## config.mk

```make
export PLATFORM = ihp-sg13g2
export DESIGN_NAME = blackjack_round_fsm
export DESIGN_NICKNAME = d
export VERILOG_FILES = /design/src/rtl/blackjack_round_fsm.sv
export SDC_FILE = /design/constraint.sdc
export NUM_CORES = 1
export LEC_CHECK = 0
export ABC_AREA = 1
export BUFFER_PORTS_ARGS = -buffer_cell sg13g2_buf_2
export CORE_MARGIN = 17
export CORE_UTILIZATION = 59
export DETAILED_ROUTE_END_ITERATION = 8
export PLACE_DENSITY_LB_ADDON = 0.25
export SLEW_MARGIN = 10
export SYNTH_ARGS = -nofsm -noshare
export SYNTH_HDL_FRONTEND = slang
export SYNTH_SLANG_ARGS = --single-unit
```

## constraint.sdc

```tcl
create_clock -name CLOCK_50 -period 1.75 [get_ports CLOCK_50]
set_clock_uncertainty 0.1 [all_clocks]
set_input_delay 0.175 -clock CLOCK_50 [delete_from_list [all_inputs] [get_ports CLOCK_50]]
set_output_delay 0.175 -clock CLOCK_50 [all_outputs]
set_load 0.05 [all_outputs]
```

## src/rtl/blackjack_round_fsm.sv

```systemverilog
// Round controller for one blackjack hand: deal, player hit/stand, dealer draw, resolution.
// Define DEALER_HITS_SOFT17_EN to make the dealer draw on a soft total equal to DEALER_STAND_TOTAL (H17).
module blackjack_round_fsm #(
    parameter int unsigned RESULT_HOLD_CYCLES = 50000000,
    parameter int unsigned DEALER_STAND_TOTAL = 17
) (
    input  logic       CLOCK_50,
    input  logic       reset,
    input  logic       bet_confirmed,
    input  logic [7:0] current_bet,
    input  logic       hit,
    input  logic       stand,
    input  logic       card_valid,
    input  logic [3:0] card_rank,
    output logic       card_req,
    output logic       game_state_idle,
    output logic       game_won,
    output logic       game_push,
    output logic       game_lost,
    output logic [4:0] player_total,
    output logic [4:0] dealer_total,
    output logic [7:0] round_bet,
    output logic [3:0] dbg_state
);

    typedef enum logic [3:0] {
        S_IDLE, S_DEAL_P1, S_DEAL_D1, S_DEAL_P2, S_DEAL_D2, S_PLAYER_TURN,
        S_PLAYER_DRAW, S_DEALER_TURN, S_DEALER_DRAW, S_RESOLVE, S_RESULT
    } state_t;

    localparam int unsigned     CNT_W    = (RESULT_HOLD_CYCLES > 1) ? $clog2(RESULT_HOLD_CYCLES) : 1;
    localparam logic [CNT_W-1:0] CNT_LAST = CNT_W'(RESULT_HOLD_CYCLES - 1);
    localparam logic [5:0]      STAND_T  = 6'(DEALER_STAND_TOTAL);

    // Best total: an ace counts 11 when that does not bust the hand.
    function automatic logic [5:0] best_of(input logic [5:0] hard, input logic [4:0] aces);
        return ((aces != 5'd0) && (hard <= 6'd11)) ? hard + 6'd10 : hard;
    endfunction

    function automatic logic [4:0] sat5(input logic [5:0] v);
        return (v > 6'd31) ? 5'd31 : v[4:0];
    endfunction

    state_t           state_q, state_d;
    logic [5:0]       p_hard_q, p_hard_d, d_hard_q, d_hard_d;
    logic [4:0]       p_aces_q, p_aces_d, d_aces_q, d_aces_d;
    logic [7:0]       bet_q, bet_d;
    logic [CNT_W-1:0] cnt_q, cnt_d;
    logic             ack_q, ack_d;
    logic             won_q, won_d, push_q, push_d, lost_q, lost_d;

    logic [5:0] card_v;
    logic       card_ace;
    logic       card_state, accept;
    logic [5:0] p_best, d_best, p_hard_new, d_hard_new;
    logic [4:0] p_aces_new, d_aces_new;
    logic       d_draw;

    always_comb begin
        card_ace = (card_rank == 4'd1);
        if (card_rank == 4'd1)
            card_v = 6'd1;
        else if ((card_rank >= 4'd2) && (card_rank <= 4'd10))
            card_v = {2'b00, card_rank};
        else
            card_v = 6'd10;
    end

    assign p_best     = best_of(p_hard_q, p_aces_q);
    assign d_best     = best_of(d_hard_q, d_aces_q);
    assign p_hard_new = p_hard_q + card_v;
    assign d_hard_new = d_hard_q + card_v;
    assign p_aces_new = p_aces_q + {4'b0000, card_ace};
    assign d_aces_new = d_aces_q + {4'b0000, card_ace};

`ifdef DEALER_HITS_SOFT17_EN
    logic d_soft;
    assign d_soft = (d_aces_q != 5'd0) && (d_hard_q <= 6'd11);
    assign d_draw = (d_best < STAND_T) || (d_soft && (d_best == STAND_T));
`else
    assign d_draw = (d_best < STAND_T);
`endif

    // ack_q forces a one-cycle gap after every accepted card so each deal is its own handshake.
    assign card_state = (state_q == S_DEAL_P1) || (state_q == S_DEAL_D1) ||
                        (state_q == S_DEAL_P2) || (state_q == S_DEAL_D2) ||
                        (state_q == S_PLAYER_DRAW) || (state_q == S_DEALER_DRAW);
    assign card_req   = card_state && !ack_q;
    assign accept     = card_req && card_valid;

    always_comb begin
        state_d  = state_q;
        p_hard_d = p_hard_q;
        p_aces_d = p_aces_q;
        d_hard_d = d_hard_q;
        d_aces_d = d_aces_q;
        bet_d    = bet_q;
        cnt_d    = cnt_q;
        ack_d    = 1'b0;
        won_d    = 1'b0;
        push_d   = 1'b0;
        lost_d   = 1'b0;
        case (state_q)
            S_IDLE: begin
                if (bet_confirmed) begin
                    state_d  = S_DEAL_P1;
                    p_hard_d = '0;
                    p_aces_d = '0;
                    d_hard_d = '0;
                    d_aces_d = '0;
                    bet_d    = current_bet;
                end
            end
            S_DEAL_P1, S_DEAL_P2, S_PLAYER_DRAW: begin
                if (accept) begin
                    p_hard_d = p_hard_new;
                    p_aces_d = p_aces_new;
                    ack_d    = 1'b1;
                    if (state_q == S_DEAL_P1)
                        state_d = S_DEAL_D1;
                    else if (state_q == S_DEAL_P2)
                        state_d = S_DEAL_D2;
                    else if (best_of(p_hard_new, p_aces_new) > 6'd21)
                        state_d = S_RESOLVE;
                    else
                        state_d = S_PLAYER_TURN;
                end
            end
            S_DEAL_D1, S_DEAL_D2, S_DEALER_DRAW: begin
                if (accept) begin
                    d_hard_d = d_hard_new;
                    d_aces_d = d_aces_new;
                    ack_d    = 1'b1;
                    if (state_q == S_DEAL_D1)
                        state_d = S_DEAL_P2;
                    else if (state_q == S_DEAL_D2)
                        state_d = S_PLAYER_TURN;
                    else
                        state_d = S_DEALER_TURN;
                end
            end
            S_PLAYER_TURN: begin
                if ((p_best == 6'd21) || stand)
                    state_d = S_DEALER_TURN;
                else if (hit)
                    state_d = S_PLAYER_DRAW;
            end
            S_DEALER_TURN: begin
                state_d = d_draw ? S_DEALER_DRAW : S_RESOLVE;
            end
            S_RESOLVE: begin
                state_d = S_RESULT;
                cnt_d   = '0;
                if (p_best > 6'd21)
                    lost_d = 1'b1;
                else if (d_best > 6'd21)
                    won_d = 1'b1;
                else if (p_best > d_best)
                    won_d = 1'b1;
                else if (p_best == d_best)
                    push_d = 1'b1;
                else
                    lost_d = 1'b1;
            end
            S_RESULT: begin
                if (cnt_q == CNT_LAST)
                    state_d = S_IDLE;
                else
                    cnt_d = cnt_q + 1'b1;
            end
            default: state_d = S_IDLE;
        endcase
    end

    always_ff @(posedge CLOCK_50 or posedge reset) begin
        if (reset) begin
            state_q  <= S_IDLE;
            p_hard_q <= '0;
            p_aces_q <= '0;
            d_hard_q <= '0;
            d_aces_q <= '0;
            bet_q    <= '0;
            cnt_q    <= '0;
            ack_q    <= 1'b0;
            won_q    <= 1'b0;
            push_q   <= 1'b0;
            lost_q   <= 1'b0;
        end else begin
            state_q  <= state_d;
            p_hard_q <= p_hard_d;
            p_aces_q <= p_aces_d;
            d_hard_q <= d_hard_d;
            d_aces_q <= d_aces_d;
            bet_q    <= bet_d;
            cnt_q    <= cnt_d;
            ack_q    <= ack_d;
            won_q    <= won_d;
            push_q   <= push_d;
            lost_q   <= lost_d;
        end
    end

    assign game_state_idle = (state_q == S_IDLE);
    assign game_won        = won_q;
    assign game_push       = push_q;
    assign game_lost       = lost_q;
    assign player_total    = sat5(p_best);
    assign dealer_total    = sat5(d_best);
    assign round_bet       = bet_q;
    assign dbg_state       = state_q;

endmodule
```

==> results of run 1 <==
cell families (layout without fill, tap and decap cells):
| family | Yosys count | after routing | synth area share, % |
|---|---|---|---|
| AO/OA/AOI/OAI | 66 | 66 | 9.009 |
| XOR/XNOR | 11 | 11 | 2.253 |
| buffers and inverters | 103 | 211 | 9.550 |
| flip-flops | 64 | 64 | 44.24 |
| multiplexers | 8 | 8 | 2.048 |
| AND/OR/NAND/NOR | 268 | 268 | 32.90 |
sequential cells by signal (all words and copies together), names as in the netlist:
name and flops:
p_hard_q 6, cnt_q 26, d_hard_q 6, round_bet 8, game_push 1, d_aces_q 5
game_lost 1, game_won 1, dbg_state 4, ack_q 1, p_aces_q 5
power groups by stage:
stage	logic (mW)	clock network, mW	registers [mW]
2_1_floorplan	1.79	0	2.83
4_1_cts	2.65	1.11	2.63
3_5_place_dp	2.62	0	2.65
3_3_place_gp	2.56	0	2.64
5_1_grt	3.08	1.17	2.69
6_report	2.79	1.09	2.66
per-stage QoR:
step	hold WS [ns]	instances	cell area (µm²)
floorplan	0.1560	520	7087
global placement	0.1744	582	7561
detailed placement	0.1813	582	7561
CTS	0.02312	610	8125
global route	0.02149	628	8319
finish	0.03030	628	8319
metal layers:
| layer | GRT usage (%) | wire length [µm] | share of wire [%] | up-vias |
|---|---|---|---|---|
| Metal5 | 0 | 0 | 0 | - |
| Metal4 | 0.1136 | 550 | 4.0 | 0 |
| Metal3 | 14.72 | 5856 | 43 | 102 |
| Metal2 | 23.80 | 7242 | 53 | 1694 |
| Metal1 | - | - | - | 1952 |
worst max-delay path, stage by stage, from the launching register on:
cell	delay [ns]
dfrbpq_2	0.23
inv_4	0.05
nand3_1	0.07
inv_1	0.04
nand2_1	0.06
inv_1	0.07
nand2_1	0.07
xnor2_1	0.14
inv_2	0.06
nor2_2	0.06
inv_1	0.06
buf_4	0.12
final cells by class:
| cell class | count | share of cell area (%) |
|---|---|---|
| multi-input combinational | 353 | 39.76 |
| inverter | 92 | 6.521 |
| clock buffer | 17 | 4.711 |
| timing repair buffer | 102 | 11.21 |
| sequential | 64 | 37.80 |
what timing repair did:
action	CTS	global route
resized for setup	1	18
setup endpoints to repair	1	44
setup buffers	1	18
pin swaps	0	11
hold buffers	10	0
endpoints found under the hold margin	10	0
synth_stat cells, drive strengths merged:
cell / n
nand2: 94
inv: 92
nor2: 67
dfrbpq: 64
nand3: 37
a21oi: 36
nor3: 35
o21ai: 21
buf: 11
xnor2: 11
nand4: 9
mux2: 8
nand2b: 7
a22oi: 6
nor2b: 6
nor4: 6
and3: 3
a21o: 2
and2: 2
nand3b: 2
a221oi: 1
worst paths after layout:
path | startpoint | end | slack, ns | cells after the start
hold / removal | reset | round_bet[3] | 0.03 | 2
setup reg to reg | cnt_q[0] | cnt_q[1] | 0.11 | 12
setup / recovery | d_hard_q[5] | dealer_total[3] | 0.10 | 11
min in group CLOCK_50 | stand | dbg_state[0] | 0.07 | 5
hold reg to reg | cnt_q[11] | cnt_q[11] | 0.19 | 2
max in group asynchronous | reset | d_aces_q[3] | 1.07 | 4
cell usage in the layout, fill, tap and decap left out, types with 11 or more instances in the layout:
cell | synthesis | final
nor2_2 | 12 | 14
buf_1 | 3 | 42
a21oi_1 | 33 | 31
inv_1 | 79 | 77
buf_8 | 2 | 16
xnor2_1 | 11 | 11
buf_2 | 2 | 48
nand2_2 | 14 | 16
nor3_1 | 31 | 30
o21ai_1 | 21 | 21
nand3_1 | 37 | 37
nand2_1 | 80 | 78
nor2_1 | 55 | 53
inv_2 | 11 | 11
dfrbpq_1 | 64 | 59
==> impl_metrics.yaml, run 1 <==
logic_synthesis:
  ys_types: 33
  ys_seq_area_share_pct: 44.24
  syn_inst: 520
  synth_top_area_cell: "dfrbpq_1"
  ys_warn_count: 1
  synth_nets: 538
  ys_top_cells_by_area: "dfrbpq_1 (44%), nand2_1 (8.2%), inv_1 (6.1%)"
  avgSynthCellArea_um2: 13.63
  netlist.area_leader.share_pct: 44.24
  netlist_area_um2: 7087
  ys_ff_latch: 64
global_route:
  grt_pass1_wl_um: 21910
  grtUsageTotal_pct: 9.399
  antenna_found_initial: 0
  grt_max_degree: 17
  grt_pass1_vias: 3694
  grt-ovfl-total: 0
floorplan:
  num_rows: 28
  die_width_um: 143.6
  initial_core_util_pct: 61.45
  core_um2: 11530
  io_pins: 45
  die_area_um2: 20620
  die_y_um: 143.6
  n_tap_cell: 0
routing:
  drc_errors: 0
  firstDrtPassIters: 4
  drt_iter0_markers: 242
  via_per_inst: 5.968
  drtAntennaViolNets: 0
  drt_wl_total_um: 13650
  vias: 3748
  post_drt_wl_per_cell_um: 21.73
worst_hold_path:
  worstHoldPathType: "primary input to async pin"
clocking:
  clock_latency_ns: 0.33
  cts.clk_slew.worst_paths_ns: 0.03
  ctsHtreeMaxLevel: 4
  cts_buffer_depth: 2
  cts_tree: "done"
  cts.sinks: 64
  cts_buffers: 17
  clockRootBuffer: "buf_4"
power:
  switching_share_pct: 37.98
  p_int_mw: 4.056
  p_leak_nw: 247.6
  clockPowerShare_pct: 16.7
  power.share.sequential_pct: 40.6
  pwr-share-comb_pct: 42.7
  powerDensity_nw_per_um2: 786.2
  vdd_drop_max_mv: 8.926
  power_switching_mw: 2.484
  p_total_mw: 6.541
outcome:
  violations: "fanout limit"
  status: "finished with violations"
sta:
  slew_viol_final: 0
  hold_viol: 0
  tightest_slew_ns: 0.3066
  slew_headroom_pct: 87.77
  period_share_pct: 94.12
  setup_slack_ns: 0.1029
  drv_fanout: 1
  setup_viol: 0
  fmax_ghz: 0.6071
  rsz0062_at_grt: "true"
  fin_crit_ns: 1.647
  fin_setup_tns_ns: 0
finish:
  multi_input_area_um2: 3308
  register_area_um2: 3144
  area_growth_pct: 17.38
  drive_gt1_share_pct: 21.02
  fin_util_pct: 72.14
  num_antenna_cells: 0
  fillCellCount: 569
  nNetsFinal: 648
placement:
  io_buffers: 44
  dp_slack_ns: 0.07153
  place_hpwl_um: 10330
  routabilityCongestion: 0.4973
critical_path:
  cp.arrival_ns: 1.37
  path_class: "flip-flop to output pin"
  required_ns: 1.47
  cp_max_fo: 6
  startpoint_type: "flip-flop"
  endpoint_kind: "output pin"
flow_run:
  max_cap_violations: 0
Power figures use the tool's default switching activity.
==> run 2: changes to the inputs <==
--- a/config.mk
+++ b/config.mk
@@ -9,6 +9,7 @@
 export BUFFER_PORTS_ARGS = -buffer_cell sg13g2_buf_2
 export CORE_MARGIN = 17
 export CORE_UTILIZATION = 59
+export CTS_BUF_LIST = sg13g2_buf_4 sg13g2_buf_8 sg13g2_buf_16
 export DETAILED_ROUTE_END_ITERATION = 8
 export PLACE_DENSITY_LB_ADDON = 0.25
 export SLEW_MARGIN = 10
==> impl_metrics.yaml, run 2 (synthesis results as in run 1) <==
sta:
  tightest_slew_ns: 0.3333
  setup_viol: 0
  slew_headroom_pct: 86.71
  period_share_pct: 97.51
  fin_crit_ns: 1.706
  fmax_ghz: 0.5860
  hold_viol: 0
  rsz0062_at_grt: "true"
  slew_viol_final: 0
  drv_fanout: 1
  setup_slack_ns: 0.04360
placement:
  place_hpwl_um: 10330
  place_area_um2: 7561
  dp_slack_ns: 0.07153
  routabilityCongestion: 0.4973
  io_buffers: 44
global_route:
  antenna_found_initial: 0
  grt_pass1_wl_um: 22360
  grt-ovfl-total: 0
  grtUsageTotal_pct: 9.613
  grt_pass1_vias: 3717
  grt_max_degree: 17
finish:
  multi_input_area_um2: 3340
  final_common_cell: "nand2_1"
  register_area_um2: 3163
  fillCellCount: 494
  fin_area_um2: 8961
  largest_reg_flops: 26
  area_growth_pct: 26.45
  nNetsFinal: 670
  final_cell_mix: "nand2_1 (75), inv_1 (70), buf_1 (59)"
  num_antenna_cells: 0
  top_register: "cnt_q"
  drive_gt1_share_pct: 24.46
  fin_util_pct: 77.71
critical_path:
  required_ns: 1.47
  cp_max_fo: 3
  path_class: "flip-flop to output pin"
  cp.arrival_ns: 1.43
  startpoint_type: "flip-flop"
  endpoint_kind: "output pin"
power:
  p_total_mw: 7.650
  vdd_drop_max_mv: 15.85
  power_switching_mw: 2.723
  p_int_mw: 4.927
  pwr-share-comb_pct: 40.2
  p_leak_nw: 228.4
  power.share.sequential_pct: 34.8
  powerDensity_nw_per_um2: 853.7
  switching_share_pct: 35.60
  clockPowerShare_pct: 25.1
routing:
  post_drt_wl_per_cell_um: 22.24
  drt_wl_total_um: 14460
  vias: 3861
  drc_errors: 0
  route.metal3.wl_um: 6089
  routed-wl-metal4_um: 621
  via_per_inst: 5.940
  wl_metal2_um: 7745
  firstDrtPassIters: 4
  drtAntennaViolNets: 0
  drt_iter0_markers: 326
clocking:
  cts.clk_slew.worst_paths_ns: 0.03
  clockRootBuffer: "buf_4"
  cts_tree: "done"
  cts_buffer_depth: 2
  ctsHtreeMaxLevel: 4
  cts.sinks: 64
  cts_buffers: 17
  clock_latency_ns: 0.46
outcome:
  status: "finished with violations"
  violations: "fanout limit"
floorplan:
  core_um2: 11530
  die_area_um2: 20620
  io_pins: 45
  initial_core_util_pct: 61.45
  num_rows: 28
  die_width_um: 143.6
  die_y_um: 143.6
  n_tap_cell: 0
flow_run:
  max_cap_violations: 0
worst_hold_path:
  worstHoldPathType: "primary input to flip-flop"
run 2: changes by cell type in the layout (fill, tap and decap cells not counted), moves of 6 or more:
cell      previous run  this run
buf_1               42        59
buf_16               0        16
buf_8               16         2
dfrbpq_1            59        49
dfrbpq_2             5        15
inv_1               77        70
inv_2               11        17
nor2_1              53        47
nor2_2              14        20
run 2: per-layer routing:
layer	global-route usage (%)	share of wire [%]
Metal2	24.69	54
Metal3	14.79	42
Metal4	0.1136	4.3
Metal5	0	0
run 2: timing repair:
action	CTS	global route
cloned	0	0
resized for setup	9	42
setup buffers	4	33
hold endpoints to repair	18	0
hold buffers	14	0
pin swaps	2	16
setup endpoints to repair	5	47
run 2: worst max-delay path, stage by stage (launching register included):
cell	delay, ns
dfrbpq_2	0.19
inv_1	0.05
nand4_1	0.17
nand2_2	0.11
inv_4	0.04
nand2_1	0.04
xnor2_1	0.15
inv_2	0.07
nand2_2	0.05
buf_8	0.09
run 2: layout make-up:
cell class | count | area share, %
inverters | 92 | 6.236
clock buffers | 17 | 8.261
repair buffers | 124 | 12.94
multi-input cells | 353 | 37.27
flip-flops and latches | 64 | 35.29
run 2: power by group through the flow:
stage | Sequential [mW] | Combinational [mW] | Clock, mW
4_1_cts | 2.63 | 2.73 | 1.94
6_report | 2.66 | 3.07 | 1.92
3_5_place_dp | 2.65 | 2.62 | 0
5_1_grt | 2.69 | 3.35 | 2.00
3_3_place_gp | 2.64 | 2.56 | 0
2_1_floorplan | 2.83 | 1.79 | 0
run 2: final timing paths:
path                               from         endpoint  slack, ns  depth (start not counted)
min in group asynchronous         reset     round_bet[3]       0.29                          3
min reg2reg                   cnt_q[11]        cnt_q[11]       0.19                          2
max reg2reg                 p_aces_q[1]     dbg_state[2]       0.08                         17
max in group asynchronous         reset      d_hard_q[3]       0.81                          5
max                         p_aces_q[1]  player_total[2]       0.04                          9
min                        card_rank[2]      d_hard_q[3]       0.07                          7
run 2: per-stage QoR:
step                      setup TNS (ns)  hold slack (ns)  instances
final                                  0          0.07294        650
after global routing             -0.4075          0.08900        650
after CTS                              0          0.06587        617
after detailed placement               0           0.1813        582
after global placement                 0           0.1744        582
after floorplan                        0           0.1560        520
